--- src/rtl/apb_master_bridge_pkg.sv ---
// Shared widths, FSM state type and watchdog sizing helper for the CPU-side APB master.
package apb_master_bridge_pkg;

  localparam int ADDR_APB        = 32;
  localparam int DATA_APB        = 32;
  localparam int APB_TIMEOUT_CYC = 256;

  typedef enum logic [1:0] {
    IDLE   = 2'd0,
    SETUP  = 2'd1,
    ACCESS = 2'd2,
    RESP   = 2'd3
  } apb_state_t;

  // ceil(log2(timeout+1)) bits so the counter can sit at TIMEOUT without wrapping.
  function automatic int wdog_width(input int timeout);
    return (timeout == 0) ? 1 : $clog2(timeout + 1);
  endfunction

endpackage

--- src/rtl/apb_master_bridge_wdog_cnt.sv ---
// Bus watchdog: counts ACCESS cycles, flags the last allowed one, saturates, clears on demand.
module apb_wdog_cnt
  import apb_master_bridge_pkg::*;
#(
  parameter int TIMEOUT = APB_TIMEOUT_CYC
) (
  input  logic clk,
  input  logic rst_n,
  input  logic enable,
  input  logic clear,
  output logic expire
);

  localparam int            CW   = wdog_width(TIMEOUT);
  localparam logic [CW-1:0] LAST = CW'((TIMEOUT == 0) ? 0 : TIMEOUT - 1);
  localparam logic [CW-1:0] MAX  = CW'(TIMEOUT);

  logic [CW-1:0] count;

  always_ff @(posedge clk or negedge rst_n) begin
    if (!rst_n) begin
      count <= '0;
    end else if (clear) begin
      count <= '0;
    end else if (enable && (TIMEOUT != 0) && (count != MAX)) begin
      count <= count + CW'(1);
    end
  end

  // Asserted during the final permitted ACCESS cycle so the FSM can end the transfer on that edge.
  assign expire = (TIMEOUT != 0) && enable && (count == LAST);

endmodule

--- src/rtl/apb_master_bridge.sv ---
// CPU-side APB master: one request at a time, SETUP/ACCESS sequencing, response pulse, watchdog abort.
module apb_master_bridge
  import apb_master_bridge_pkg::*;
#(
  parameter int ADDR_W  = ADDR_APB,
  parameter int DATA_W  = DATA_APB,
  parameter int TIMEOUT = APB_TIMEOUT_CYC
) (
  input  logic              clk,
  input  logic              rst_n,
  input  logic              cpu_req,
  output logic              cpu_ready,
  input  logic              cpu_we,
  input  logic [ADDR_W-1:0] cpu_addr,
  input  logic [DATA_W-1:0] cpu_wdata,
  output logic              cpu_rsp_valid,
  output logic              cpu_rsp_err,
  output logic [DATA_W-1:0] cpu_rdata,
  output logic              apb_valid_cpu,
  output logic              apb_psel_cpu,
  output logic              apb_rw_cpu,
  output logic [ADDR_W-1:0] apb_addr_cpu,
  output logic              apb_enab_cpu,
  output logic [DATA_W-1:0] apb_datai_cpu,
  input  logic [DATA_W-1:0] apb_datao_cpu,
  input  logic              apb_ack_cpu
);

  apb_state_t state;
  logic       wdog_expire;

  apb_wdog_cnt #(.TIMEOUT(TIMEOUT)) u_wdog (
    .clk    (clk),
    .rst_n  (rst_n),
    .enable (state == ACCESS),
    .clear  (state == RESP),
    .expire (wdog_expire)
  );

  always_ff @(posedge clk or negedge rst_n) begin
    if (!rst_n) begin
      state         <= IDLE;
      cpu_ready     <= 1'b1;
      cpu_rsp_valid <= 1'b0;
      cpu_rsp_err   <= 1'b0;
      cpu_rdata     <= '0;
      apb_valid_cpu <= 1'b0;
      apb_psel_cpu  <= 1'b0;
      apb_enab_cpu  <= 1'b0;
      apb_rw_cpu    <= 1'b0;
      apb_addr_cpu  <= '0;
      apb_datai_cpu <= '0;
    end else begin
      case (state)
        IDLE: begin
          if (cpu_req && cpu_ready) begin
            apb_rw_cpu    <= cpu_we;
            apb_addr_cpu  <= cpu_addr;
            apb_datai_cpu <= cpu_wdata;
            apb_valid_cpu <= 1'b1;
            apb_psel_cpu  <= 1'b1;
            cpu_ready     <= 1'b0;
            state         <= SETUP;
          end
        end
        SETUP: begin
          apb_enab_cpu <= 1'b1;
          state        <= ACCESS;
        end
        ACCESS: begin
          // A real ack takes priority over a watchdog expiry landing in the same cycle.
          if (apb_ack_cpu || wdog_expire) begin
            cpu_rdata     <= (apb_ack_cpu && !apb_rw_cpu) ? apb_datao_cpu : '0;
            cpu_rsp_err   <= !apb_ack_cpu;
            cpu_rsp_valid <= 1'b1;
            apb_valid_cpu <= 1'b0;
            apb_psel_cpu  <= 1'b0;
            apb_enab_cpu  <= 1'b0;
            state         <= RESP;
          end
        end
        RESP: begin
          cpu_rsp_valid <= 1'b0;
          cpu_ready     <= 1'b1;
          state         <= IDLE;
        end
        default: state <= IDLE;
      endcase
    end
  end

endmodule

--- config.mk ---
export PLATFORM = asap7
export DESIGN_NAME = apb_master_bridge
export DESIGN_NICKNAME = d
export VERILOG_FILES = /design/src/rtl/apb_master_bridge_pkg.sv /design/src/rtl/apb_master_bridge_wdog_cnt.sv /design/src/rtl/apb_master_bridge.sv
export SDC_FILE = /design/constraint.sdc
export NUM_CORES = 1
export LEC_CHECK = 0
export BUFFER_PORTS_ARGS = -buffer_cell BUFx3_ASAP7_75t_R
export CORE_MARGIN = 0.75
export CORE_UTILIZATION = 51
export CORNER = WC
export DETAILED_ROUTE_END_ITERATION = 10
export PLACE_DENSITY = 0.82
export SYNTH_ARGS = -nofsm -noshare
export SYNTH_HDL_FRONTEND = slang
export SYNTH_SLANG_ARGS = --single-unit
--- constraint.sdc ---
# times in ps, capacitances in fF
create_clock -name clk -period 530 [get_ports clk]
set_input_delay 159 -clock clk [delete_from_list [all_inputs] [get_ports clk]]
set_output_delay 159 -clock clk [all_outputs]
set_load 1 [all_outputs]
# After elaboration in Yosys (flattened, before gate mapping)
# Index checks and enable logic that the tools add are counted.
dict set report totals {
  register_bits 113
  in_bits 101
  output_inout_bits 103
  elab_cells 53
}
dict set report classes {
  add_sub_neg 1
  n_eq_ne 7
  muxes 14
  reduce_logical 20
}
# op n
set op_table {}
lappend op_table {{32-bit 2-to-1 mux} 1}
lappend op_table {{9-bit 2-to-1 mux} 2}
lappend op_table {{2-bit AND reduction} 6}
lappend op_table {{2-bit nonzero test} 5}
lappend op_table {{9-bit by 1-bit adder with 9-bit output, second input constant} 1}
lappend op_table {{9-bit by 8-bit == test with 1-bit output, second input constant} 1}
lappend op_table {{9-bit inequality test, second input constant} 1}
lappend op_table {{1-bit case mux with 2 select lines} 4}
lappend op_table {{2-bit case mux with 4 select lines} 1}
lappend op_table {{2-bit == test, second input constant} 2}
lappend op_table {{1-bit logical AND} 4}
lappend op_table {{1-bit 2-to-1 mux} 4}
lappend op_table {{2-bit 2-to-1 mux} 2}
lappend op_table {{2-bit inequality test, second input constant} 2}
lappend op_table {{3-bit AND reduction} 1}
lappend op_table {{2-bit by 1-bit == test with 1-bit output, second input constant} 1}
lappend op_table {{1-bit logical NOT} 2}
lappend op_table {{2-bit logical NOT} 1}
lappend op_table {{1-bit logical OR} 1}

# Depth between registers and ports, before layout
# Gate-level depths: netlist of the first run.
dict set report logic_depth {
  ltp_word 5
  depth_mapped 7
}

# Modules after synthesis
# Synthesis of the first run repeated with hierarchy kept, for this count alone.
dict set report unflattened {
  cells_unflattened 518
  area_unflattened_um2 77.405
}
# module instances cells_per_inst area_each_um2
set by_module_without_submodules {}
lappend by_module_without_submodules {apb_master_bridge 1 473 70.480}
lappend by_module_without_submodules {apb_wdog_cnt 1 45 6.926}

# Worst setup path after synthesis of the first run
# Ideal clock, no wire load.
dict set report synth_path {
  path_type {reg2reg}
  from {register u_wdog.count[0]}
  to {register cpu_rdata[20]}
  arrival_ps 468.4
  required_ps 519.1
  slack_ps 50.7
  path_stages_with_launch 8
  path_buffers 3
  period_less_slack_ps 479.3
  cell_sequence {DFFASRHQNx1 -> OR5x1 -> BUFx3 -> OR5x1 -> AO21x2 -> BUFx6f -> AO32x1 -> BUFx3}
}
dict set report synth_via {
  elab_chain_len 4
}
# item line_no
set synth_lines {}
lappend synth_lines {{from (decl)} apb_master_bridge_wdog_cnt.sv:18} ;# logic [CW-1:0] count;
lappend synth_lines {{from (signal assigned)} apb_master_bridge_wdog_cnt.sv:26} ;# count <= count + CW'(1);
lappend synth_lines {{9-bit by 8-bit == test with 1-bit output} apb_master_bridge_wdog_cnt.sv:31} ;# assign expire = (TIMEOUT != 0) && enable && (count == LAST);
lappend synth_lines {{1-bit logical AND} apb_master_bridge_wdog_cnt.sv:31}
lappend synth_lines {{1-bit logical OR} apb_master_bridge.sv:72} ;# if (apb_ack_cpu || wdog_expire) begin
lappend synth_lines {{2-bit AND reduction (no line)} --}
lappend synth_lines {{to (signal assigned)} apb_master_bridge.sv:73} ;# cpu_rdata <= (apb_ack_cpu && !apb_rw_cpu) ? apb_datao_cpu : '0;
lappend synth_lines {{to (decl)} apb_master_bridge.sv:18} ;# output logic [DATA_W-1:0] cpu_rdata,
# No other way between the ends.
# A chain may end at the register's enable or synchronous reset.

# Worst setup path in the final report of the first run
dict set report layout_path {
  from {register cpu_ready}
  to {output port cpu_ready}
}
# item line_no
set layout_lines {}
lappend layout_lines {{from (decl)} apb_master_bridge.sv:12} ;# output logic cpu_ready,
lappend layout_lines {{from (signal assigned)} apb_master_bridge.sv:43} ;# cpu_ready <= 1'b1;
lappend layout_lines {{from (signal assigned)} apb_master_bridge.sv:62} ;# cpu_ready <= 1'b0;
lappend layout_lines {{from (signal assigned)} apb_master_bridge.sv:84} ;# cpu_ready <= 1'b1;
# No word-level cell between the ends.

==> key figures, run 1 <==
Worst setup path
  – Setup crit end: cpu_ready
  – Kind of critical path: reg -> out
  – Type of element capturing the critical path: output pin
  – Critical path startpoint category: register
  – Maximum fanout along the worst path: 21
  – Register-to-register path setup slack: 69 ps
  – Critical path launch point: cpu_ready$_DFFE_PN1P_
  – Endpoint of the most critical register-to-register path: cpu_rdata[3]$_DFFE_PN0P_
  – Worst r2r src: u_wdog.count[3]$_DFFE_PN0P_
  – Worst Path Required: approximately 370 ps
  – Reg2Reg Depth: 4
  – Data arrival time of the critical path: 353 ps

Timing
  – Slew @ Worst Pin: 203 ps
  – Maximum clock frequency: just under 2000 MHz
  – Setup TNS: 0 ps
  – Hold violation count in the final report: 0
  – Final Max Tran Viols: 0
  – Worst hold slack: 53.4 ps
  – Slew margin rel.: 36.5%
  – Period utilisation layout: 96.5%
  – Maximum clock skew at final layout: 8.42 ps
  – Setup violators final: 0
  – Final period demand of the worst path: about 510 ps
  – RSZ-0062 raised after global routing: false

Synthesis
  – Leading post-synthesis cells by instance count: DFFASRHQNx1 (113), INVx1 (107), AND3x1 (70)
  – Share of synthesized registers carrying an async set or reset: 100%
  – Synth top area share: 58.7%
  – Most repeated cell in the gate-level netlist after synthesis: DFFASRHQNx1
  – Part of the Yosys area used for sequential elements: 58.7%
  – Avg Inst Size Synth: 0.147 sq um
  – Post-synth design cell area: 73.0 sq um
  – Synth area leader: DFFASRHQNx1
  – Ys flop type: DFFASRHQNx1
  – Cell count after synthesis: 497
  – Top cells by area, synth: DFFASRHQNx1 (59%), AND3x1 (8.4%), AO21x1 (8.0%)
  – Count of yosys warnings during synthesis: 1
  – Number of different library cells in the post-synthesis netlist: 25
  – Register bit count reported by yosys: 113

Floorplan
  – Height of the die: 13.5 microns
  – Num ports: roughly 200
  – Starting density of the core: 51.5%
  – Total Die Area: around 180 sq um
  – Width of the die: 13.5 microns
  – Floorplan row count: 44
  – CORE AREA: 142 sq um

Detailed routing
  – Top Layer Used: M5
  – DRC violations left: 0
  – Initial DRC count: 136
  – Total wirelength of the detailed-routed design: 1580 microns
  – Post-detailed-route count of antenna-violating nets: 0
  – M4 layer wire length in the routed design: 199 microns
  – Post-DR vias/cell: 6.39
  – M2 layer wirelength in the final routing: 492 microns
  – Routed len/inst: 1.80 microns
  – Total M3 wirelength after detailed routing: between 700 and 800 microns
  – Pre-Repair DR Iteration Count: 4
  – Number of vias after detailed routing: 5606

GRT
  – Global-route wire length before repair: 2510 microns
  – Global router's overall resource usage: 11.0%
  – Global route overflow: 0
  – Via count of the first global-routing pass: about 5400
  – Maximum number of pins on one net before global-route repair: 52

Layout
  – Fillers: 714
  – Count of inserted antenna diode cells: 0
  – Net count of the finished layout: 877
  – P&R area growth vs syn: 35.6%
  – Final Instance Area: a little under 100 sq um
  – Proportion of layout cells with a drive suffix above 1: between 30 and 40%

Clock tree
  – Maximum root-to-sink buffer count: 2
  – Number of instances resized during post-cts repair: 0
  – H-tree depth reported by CTS: 4
  – Post-CTS setup-driven buffer insertion count: 0
  – CTS tree: built
  – Number of clock sinks: 113
  – Cell chosen for the clock root: BUFx4
  – TritonCTS buffer count: 17
  – Source-to-sink clock delay at the later pin of the worst-skew pair: approximately 120 ps
  – Clock transition at the register clock pins on the worst setup and hold paths after CTS: 22 ps
  – Number of hold buffers added after CTS: 0

Place
  – RD Place Congestion: 0.570
  – Half-perimeter wire length of the detailed placement result: about 1200 microns
  – Placement-stage cell area: 93.7 sq um
  – Port buffer count: 203

Hold path
  – Worst Hold Class: in -> async

Power
  – Power per Cell Area: 9650 mW/mm^2
  – Leakage power figure: 0.992 uW
  – Maximum vdd drop: 3100 uV

Outcome
  – Result of the run: finished, final reports clean

Job
  – Max capacitance violation total: 0
## sequential cells by signal, summed over array words and instances (netlist names)
signal / flops
apb_addr_cpu: 32
apb_datai_cpu: 32
apb_enab_cpu: 1
apb_psel_cpu: 1
apb_rw_cpu: 1
cpu_rdata: 32
cpu_ready: 1
cpu_rsp_err: 1
cpu_rsp_valid: 1
state: 2
u_wdog.count: 9
## worst max-delay path, stage by stage (launching register included)
cell         delay, ps
DFFASRHQNx1        106
INVx2               73
BUFx3               51
## report_power, final
group          switching, uW  internal [uW]  total (uW)
Clock                   91.1            126         217
Sequential              30.4            307         338
Combinational            195            204         399
Total                    316            638         955
## logic make-up after synthesis
logic type	Yosys count	synth area share, %
and+or+nand+nor	91	11.1
buffers and inverters	176	14.1
xor gates and xnor gates	2	0.440
other	1	0.0600
DFF	113	58.7
AOI/OAI and AO/OA	114	15.6
## through the flow
| step | power [uW] | setup slack [ps] | utilization (%) | cells |
|---|---|---|---|---|
| after floorplan | 626 | 50.7 | - | 609 |
| after global placement | 732 | 82.7 | 66.1 | 845 |
| after detailed placement | 740 | 78.6 | 66.1 | 845 |
| after CTS | 958 | 14.5 | 69.8 | 877 |
| after global routing | 989 | 1.43 | 69.8 | 877 |
| final | 955 | 18.5 | 69.8 | 877 |
## how the worst min path moves through the flow
stage | start | endpoint | slack, ps
after floorplan | cpu_rsp_valid$_DFFE_PN0P_ | cpu_rsp_valid$_DFFE_PN0P_ | 79
after global placement | cpu_rsp_valid$_DFFE_PN0P_ | cpu_rsp_valid$_DFFE_PN0P_ | 83
after detailed placement | cpu_rsp_valid$_DFFE_PN0P_ | cpu_rsp_valid$_DFFE_PN0P_ | 85
after CTS | rst_n | cpu_rdata[15]$_DFFE_PN0P_ | 60
after global routing | rst_n | cpu_rdata[15]$_DFFE_PN0P_ | 55
final | rst_n | cpu_rdata[9]$_DFFE_PN0P_ | 53
## cells in the final DEF, fill, tap and decap left out, types with 2 or more instances in the layout
master       instances
AND2x2               2
AND3x1              70
AND4x1               2
AO21x1              67
AO32x1              32
BUFx10              17
BUFx2                9
BUFx3              206
DFFASRHQNx1        113
INVx1              106
INVx3                3
INVx4                3
INVx5                3
INVx6                3
NAND2x1              7
OA211x2              2
OA21x2               3
OAI21x1              6
OR2x2                2
OR3x1                3
OR4x1                2
OR5x1                2
TIEHIx1            113
XOR2x2               2
## final cells by class
class / instances / area (sq um) / share of cell area [%]
Clock inverter: 13 / 1.46 / 1.47
Tap cell: 88 / 2.57 / 2.59
Inverter: 107 / 4.69 / 4.75
Tie cell: 113 / 4.94 / 5.00
Timing Repair Buffer: 217 / 18.9 / 19.1
Multi-Input combinational cell: 207 / 19.8 / 20.0
Sequential cell: 113 / 42.8 / 43.3
Clock buffer: 19 / 3.75 / 3.79
## per-layer routing
metal	up-vias	track usage, %
M1	2039	-
M2	2952	23.0
M3	478	21.2
M4	137	5.22
M5	0	5.11
M6	0	0
M7	-	0
(Power assumes the default switching activity.)
==> inputs of run 2 (changes only) <==
- CELL_PAD_IN_SITES_DETAIL_PLACEMENT: not set -> 1
- CELL_PAD_IN_SITES_GLOBAL_PLACEMENT: not set -> 1
- CORE_UTILIZATION: 51 -> 25
- PLACE_DENSITY: 0.82 -> not set
- PLACE_DENSITY_LB_ADDON: not set -> 0.1
- SETUP_SLACK_MARGIN: not set -> 2.0
==> run 2 against run 1 <==
  * Critical path depth unchanged
  * Cell count increased by 4.3%
  * Sequential power hardly changed
  * Power grew 1.1%
  * Cell area up 1.2%
  * Count of clock-buffer cells in the layout is 3 higher
  * Register-to-register slack got worse by 10 ps
  * Sequential cell count did not move
  * First-iteration DRC count shrank 7.4%
  * Global-route usage shrank 4.2 points
  * Via count about the same
  * Combinational power rose by 1%
==> key figures, run 2 (synthesis gave the netlist of run 1 again) <==
Detailed routing
  – DRC violations left: 0 (unchanged)
  – Routed len/inst: 2.05 microns (+14%)
  – Post-detailed-route count of antenna-violating nets: 0 (unchanged)
  – Post-DR vias/cell: 6.12 (-4.2%)
  – Top Layer Used: M5
  – M4 layer wire length in the routed design: 154 microns (-23%)
  – Pre-Repair DR Iteration Count: 3 (-1)
  – Number of vias after detailed routing: 5601 (-0.089%)
  – Total wirelength of the detailed-routed design: 1880 microns (+19%)
  – Total M3 wirelength after detailed routing: 870 microns (+12%)
  – M2 layer wirelength in the final routing: 740 microns (+50%)
  – Initial DRC count: 126 (-7.4%)

Power
  – Maximum vdd drop: 1980 uV (-36%)
  – Leakage power figure: 1.00 uW (+0.92%)
  – Power per Cell Area: 9630 mW/mm^2 (-0.16%)

Timing
  – Maximum clock skew at final layout: 7.60 ps (-0.819 ps)
  – Maximum clock frequency: 2020 MHz (+3.4%)
  – Setup TNS: 0 ps (unchanged)
  – Final Max Tran Viols: 0 (unchanged)
  – Period utilisation layout: 93.3% (-3.2 points)
  – Setup violators final: 0 (unchanged)
  – Worst hold slack: 60.9 ps (+7.49 ps)
  – Slew @ Worst Pin: 217 ps (+14.2 ps)
  – Final period demand of the worst path: 495 ps (-16.8 ps)
  – Hold violation count in the final report: 0 (unchanged)
  – Setup slack after layout: 35.3 ps (+16.8 ps)
  – RSZ-0062 raised after global routing: false
  – Slew margin rel.: 32.1% (-4.4 points)

GRT
  – Global route overflow: 0 (unchanged)
  – Via count of the first global-routing pass: 5679 (+5.3%)
  – Global-route wire length before repair: 2960 microns (+18%)
  – Global router's overall resource usage: 6.83% (-4.2 points)
  – Maximum number of pins on one net before global-route repair: 68 (+31%)

Floorplan
  – Num ports: 204 (unchanged)
  – Width of the die: 18.6 microns (+38%)
  – Height of the die: 18.6 microns (+38%)
  – CORE AREA: 290 sq um (+100%)
  – Floorplan row count: 63 (+43%)
  – Total Die Area: 345 sq um (+91%)
  – Starting density of the core: 25.1% (-26 points)

Worst setup path
  – Critical path startpoint category: register
  – Type of element capturing the critical path: output pin
  – Data arrival time of the critical path: 336 ps (-17 ps)
  – Maximum fanout along the worst path: 23 (+9.5%)
  – Kind of critical path: reg -> out
  – Worst Path Required: 371 ps (about the same)

Clock tree
  – CTS tree: built
  – Clock transition at the register clock pins on the worst setup and hold paths after CTS: 22 ps (about the same)
  – Cell chosen for the clock root: BUFx4
  – H-tree depth reported by CTS: 4 (unchanged)
  – Post-CTS setup-driven buffer insertion count: 0 (unchanged)
  – TritonCTS buffer count: 17 (unchanged)
  – Maximum root-to-sink buffer count: 2 (unchanged)
  – Source-to-sink clock delay at the later pin of the worst-skew pair: 121 ps (about the same)
  – Number of hold buffers added after CTS: 0 (unchanged)
  – Number of clock sinks: 113 (unchanged)
  – Number of instances resized during post-cts repair: 0 (unchanged)

Place
  – Worst setup slack before clock tree synthesis: 69.9 ps (-8.77 ps)
  – Port buffer count: 203 (unchanged)
  – Half-perimeter wire length of the detailed placement result: 1340 microns (+13%)
  – RD Place Congestion: 0.561 (-1.5%)
  – DP Cell Count: 883 (+4.5%)

Layout
  – Sequential Area: 42.8 sq um (unchanged)
  – Commonest non-fill, non-tap cell in the layout: BUFx3
  – Largest registers: apb_addr_cpu: 32 flops, apb_datai_cpu: 32 flops, cpu_rdata: 32 flops
  – Net count of the finished layout: 877 (unchanged)
  – Fillers: 1731 (+140%)
  – Proportion of layout cells with a drive suffix above 1: 33.2% (unchanged)
  – Final cell count without fillers: 915 (+4.3%)
  – Commonest cells after routing, fill and taps aside: BUFx3 (204), DFFASRHQNx1 (113), TIEHIx1 (113)
  – P&R area growth vs syn: 37.3%
  – Footprint of the multi-input gates: 19.8 sq um (unchanged)
  – Count of inserted antenna diode cells: 0 (unchanged)

Outcome
  – Result of the run: finished, final reports clean

Hold path
  – Worst Hold Class: in -> async

Job
  – Max capacitance violation total: 0 (unchanged)
[run 2: changes by cell type in the layout (fill, tap and decap cells not counted), moves of 2 or more]
cell,before,now
BUFx5,0,3
BUFx3,206,204
BUFx6f,1,3
INVx5,3,1
[run 2: area by class of cell]
cell class / count / area share [%]
flip-flops and latches: 113 / 42.8
multi-input cells: 207 / 19.7
repair buffers: 217 / 19.1
tie cells: 113 / 4.93
inverters: 107 / 4.70
clock buffers: 22 / 4.19
well taps: 126 / 3.67
clock inverters: 10 / 0.902
[run 2: layer usage]
metal / vias up / track usage (%)
M3: 337 / 13.1
M1: 2039 / -
M6: 0 / 0
M5: 0 / 3.06
M4: 130 / 2.85
M2: 3095 / 14.7
M7: - / 0
[run 2: stage by stage]
stage / power, uW / util [%] / cell area, sq um
final: 965 / 34.5 / 100
after global routing: 1010 / 34.5 / 100
after CTS: 978 / 34.5 / 100
after detailed placement: 751 / 32.8 / 95.1
after global placement: 747 / 32.8 / 95.1
after floorplan: 626 / - / 77.9
[run 2: worst paths after layout]
kind / startpoint / end / slack [ps] / depth (start not counted)
max in group asynchronous: rst_n / apb_datai_cpu[25]$_DFFE_PN0P_ / 321 / 2
min in group clk: apb_datao_cpu[3] / cpu_rdata[3]$_DFFE_PN0P_ / 68 / 2
worst max register to register: u_wdog.count[3]$_DFFE_PN0P_ / cpu_rdata[15]$_DFFE_PN0P_ / 59 / 4
worst max-delay path: cpu_ready$_DFFE_PN1P_ / cpu_ready / 35 / 2
worst min-delay path: rst_n / cpu_rdata[14]$_DFFE_PN0P_ / 61 / 1
worst min register to register: cpu_rsp_valid$_DFFE_PN0P_ / cpu_rsp_valid$_DFFE_PN0P_ / 83 / 1
[run 2: critical path, cell delays in order (launching register included)]
cell and delay [ps]:
DFFASRHQNx1 109, INVx3 57, BUFx3 45
[run 2: power breakdown]
| group | internal, uW | total (uW) | switching [uW] |
|---|---|---|---|
| clock network | 135 | 225 | 89.9 |
| registers | 307 | 336 | 28.9 |
| logic | 206 | 403 | 197 |
==> inputs of run 3 (changes only) <==
- CELL_PAD_IN_SITES_DETAIL_PLACEMENT: 1 -> 0
==> run 3 against run 2 <==
  * Register-to-register slack worse by 4 ps
  * Power is 0.12% lower
  * Utilization is the same
  * Via count decreased by 1.6%
  * Worst setup slack got worse by 0.45 ps
  * Fmax about the same
  * Cell area is the same
  * Die area stayed put
  * Sequential share of layout area is the same
  * Clock power hardly changed
  * Cell count stayed put
==> key figures, run 3 (synthesis gave the netlist of run 1 again) <==
Layout
  – Proportion of layout cells with a drive suffix above 1: 33.2% (unchanged)
  – Commonest non-fill, non-tap cell in the layout: BUFx3
  – P&R area growth vs syn: 37.3% (unchanged)
  – Sequential Area: 42.8 sq um (unchanged)
  – Commonest cells after routing, fill and taps aside: BUFx3 (204), DFFASRHQNx1 (113), TIEHIx1 (113)
  – Count of inserted antenna diode cells: 0 (unchanged)
  – Final cell count without fillers: 915 (unchanged)
  – Footprint of the multi-input gates: 19.8 sq um (unchanged)
  – Fillers: 1459 (-16%)
  – Largest registers: apb_addr_cpu: 32 flops, apb_datai_cpu: 32 flops, cpu_rdata: 32 flops
  – Final cell utilization of the core: 34.5% (unchanged)
  – Net count of the finished layout: 877 (unchanged)

Detailed routing
  – Post-DR vias/cell: 6.02 (-1.6%)
  – Total wirelength of the detailed-routed design: 1820 microns (-2.9%)
  – Post-detailed-route count of antenna-violating nets: 0 (unchanged)
  – Pre-Repair DR Iteration Count: 3 (unchanged)
  – Initial DRC count: 114 (-9.5%)
  – DRC violations left: 0 (unchanged)
  – Routed len/inst: 1.99 microns (-2.9%)
  – Number of vias after detailed routing: 5512 (-1.6%)

Place
  – Half-perimeter wire length of the detailed placement result: 1290 microns (-3.8%)
  – DP Cell Count: 883 (unchanged)
  – Port buffer count: 203 (unchanged)
  – RD Place Congestion: 0.561 (unchanged)

Floorplan
  – Floorplan row count: 63 (unchanged)
  – Width of the die: 18.6 microns (unchanged)
  – Starting density of the core: 25.1% (unchanged)
  – Total Die Area: 345 sq um (unchanged)
  – Height of the die: 18.6 microns (unchanged)
  – CORE AREA: 290 sq um (unchanged)
  – Num ports: 204 (unchanged)

GRT
  – Global router's overall resource usage: 6.51% (-0.32 points)
  – Global-route wire length before repair: 2810 microns (-5.2%)
  – Global route overflow: 0 (unchanged)
  – Maximum number of pins on one net before global-route repair: 68 (unchanged)
  – Via count of the first global-routing pass: 5381 (-5.2%)

Worst setup path
  – Reg2Reg Depth: 4 (unchanged)
  – Data arrival time of the critical path: 336 ps (about the same)
  – Worst r2r src: u_wdog.count[3]$_DFFE_PN0P_
  – Critical path startpoint category: register
  – Endpoint of the most critical register-to-register path: cpu_rdata[15]$_DFFE_PN0P_
  – Type of element capturing the critical path: output pin
  – Worst Path Required: 371 ps (about the same)
  – Register-to-register path setup slack: 55 ps (-4 ps)
  – Kind of critical path: reg -> out
  – Maximum fanout along the worst path: 23 (unchanged)

Timing
  – Maximum clock frequency: 2020 MHz (about the same)
  – Final Max Tran Viols: 0 (unchanged)
  – RSZ-0062 raised after global routing: false
  – Period utilisation layout: 93.4% (about the same)
  – Maximum clock skew at final layout: 8.55 ps (+0.954 ps)
  – Final period demand of the worst path: 495 ps (+0.453 ps)
  – Setup TNS: 0 ps (unchanged)
  – Slew margin rel.: 30.9% (-1.2 points)
  – Hold violation count in the final report: 0 (unchanged)
  – Setup violators final: 0 (unchanged)
  – Slew @ Worst Pin: 221 ps (+3.70 ps)

Hold path
  – Worst Hold Class: in -> async

Power
  – Power per Cell Area: 9620 mW/mm^2 (-0.12%)
  – Tot Pwr: 964 uW (-0.12%)
  – Maximum vdd drop: 2240 uV (+13%)
  – Leakage power figure: 1.00 uW (unchanged)

Clock tree
  – Cell chosen for the clock root: BUFx4
  – Clock transition at the register clock pins on the worst setup and hold paths after CTS: 22 ps (about the same)
  – Number of clock sinks: 113 (unchanged)
  – Maximum root-to-sink buffer count: 2 (unchanged)
  – H-tree depth reported by CTS: 4 (unchanged)
  – Number of instances resized during post-cts repair: 0 (unchanged)
  – CTS tree: built
  – Post-CTS setup-driven buffer insertion count: 0 (unchanged)
  – Source-to-sink clock delay at the later pin of the worst-skew pair: 123 ps (about the same)
  – Number of hold buffers added after CTS: 0 (unchanged)
  – TritonCTS buffer count: 17 (unchanged)

Job
  – Max capacitance violation total: 0 (unchanged)

Outcome
  – Result of the run: finished, final reports clean
run 3: cell counts in the layout (fill, tap and decap cells not counted):
No cell type changed its count.
run 3: final cells by class:
class	count	share of cell area [%]
Timing Repair Buffer	217	19.1
Clock buffer	22	4.19
Clock inverter	10	0.902
Multi-Input combinational cell	207	19.7
Inverter	107	4.70
Sequential cell	113	42.8
Tap cell	126	3.67
Tie cell	113	4.93
run 3: critical path: stages, from the launching register on:
cell and delay (ps):
DFFASRHQNx1 109, INVx3 58, BUFx3 45
run 3: worst max path at each step:
stage	to	depth (start not counted)	from	slack [ps]
2_1_floorplan	cpu_rdata[20]$_DFFE_PN0P_	7	u_wdog.count[0]$_DFFE_PN0P_	51
3_3_place_gp	cpu_rdata[14]$_DFFE_PN0P_	4	u_wdog.count[3]$_DFFE_PN0P_	76
3_5_place_dp	cpu_rdata[12]$_DFFE_PN0P_	4	u_wdog.count[3]$_DFFE_PN0P_	67
4_1_cts	cpu_ready	2	cpu_ready$_DFFE_PN1P_	29
5_1_grt	cpu_ready	2	cpu_ready$_DFFE_PN1P_	19
6_report	cpu_ready	2	cpu_ready$_DFFE_PN1P_	35
run 3: through the flow:
stage                     area (sq um)  setup slack [ps]  hold slack [ps]
after CTS                          100              29.1             64.4
after global routing               100              19.2             59.7
after global placement            95.1              75.8             83.3
after floorplan                   77.9              50.7             79.0
after detailed placement          95.1              66.8             84.6
final                              100              34.9             60.3
run 3: per-layer routing:
layer,global-route usage (%),wire length [microns],vias to the layer above
M7,0,0,-
M6,0,0,0
M5,3.19,114,0
M4,2.43,136,124
M3,11.9,815,322
M2,14.7,755,3027
M1,-,-,2039
run 3: where the power goes:
part	leakage, uW	total [uW]	internal, uW	switching, uW
combinational	0.650	403	206	196
sequential	0.251	336	307	28.8
clock	0.100	225	135	89.4
total	1.00	964	649	314
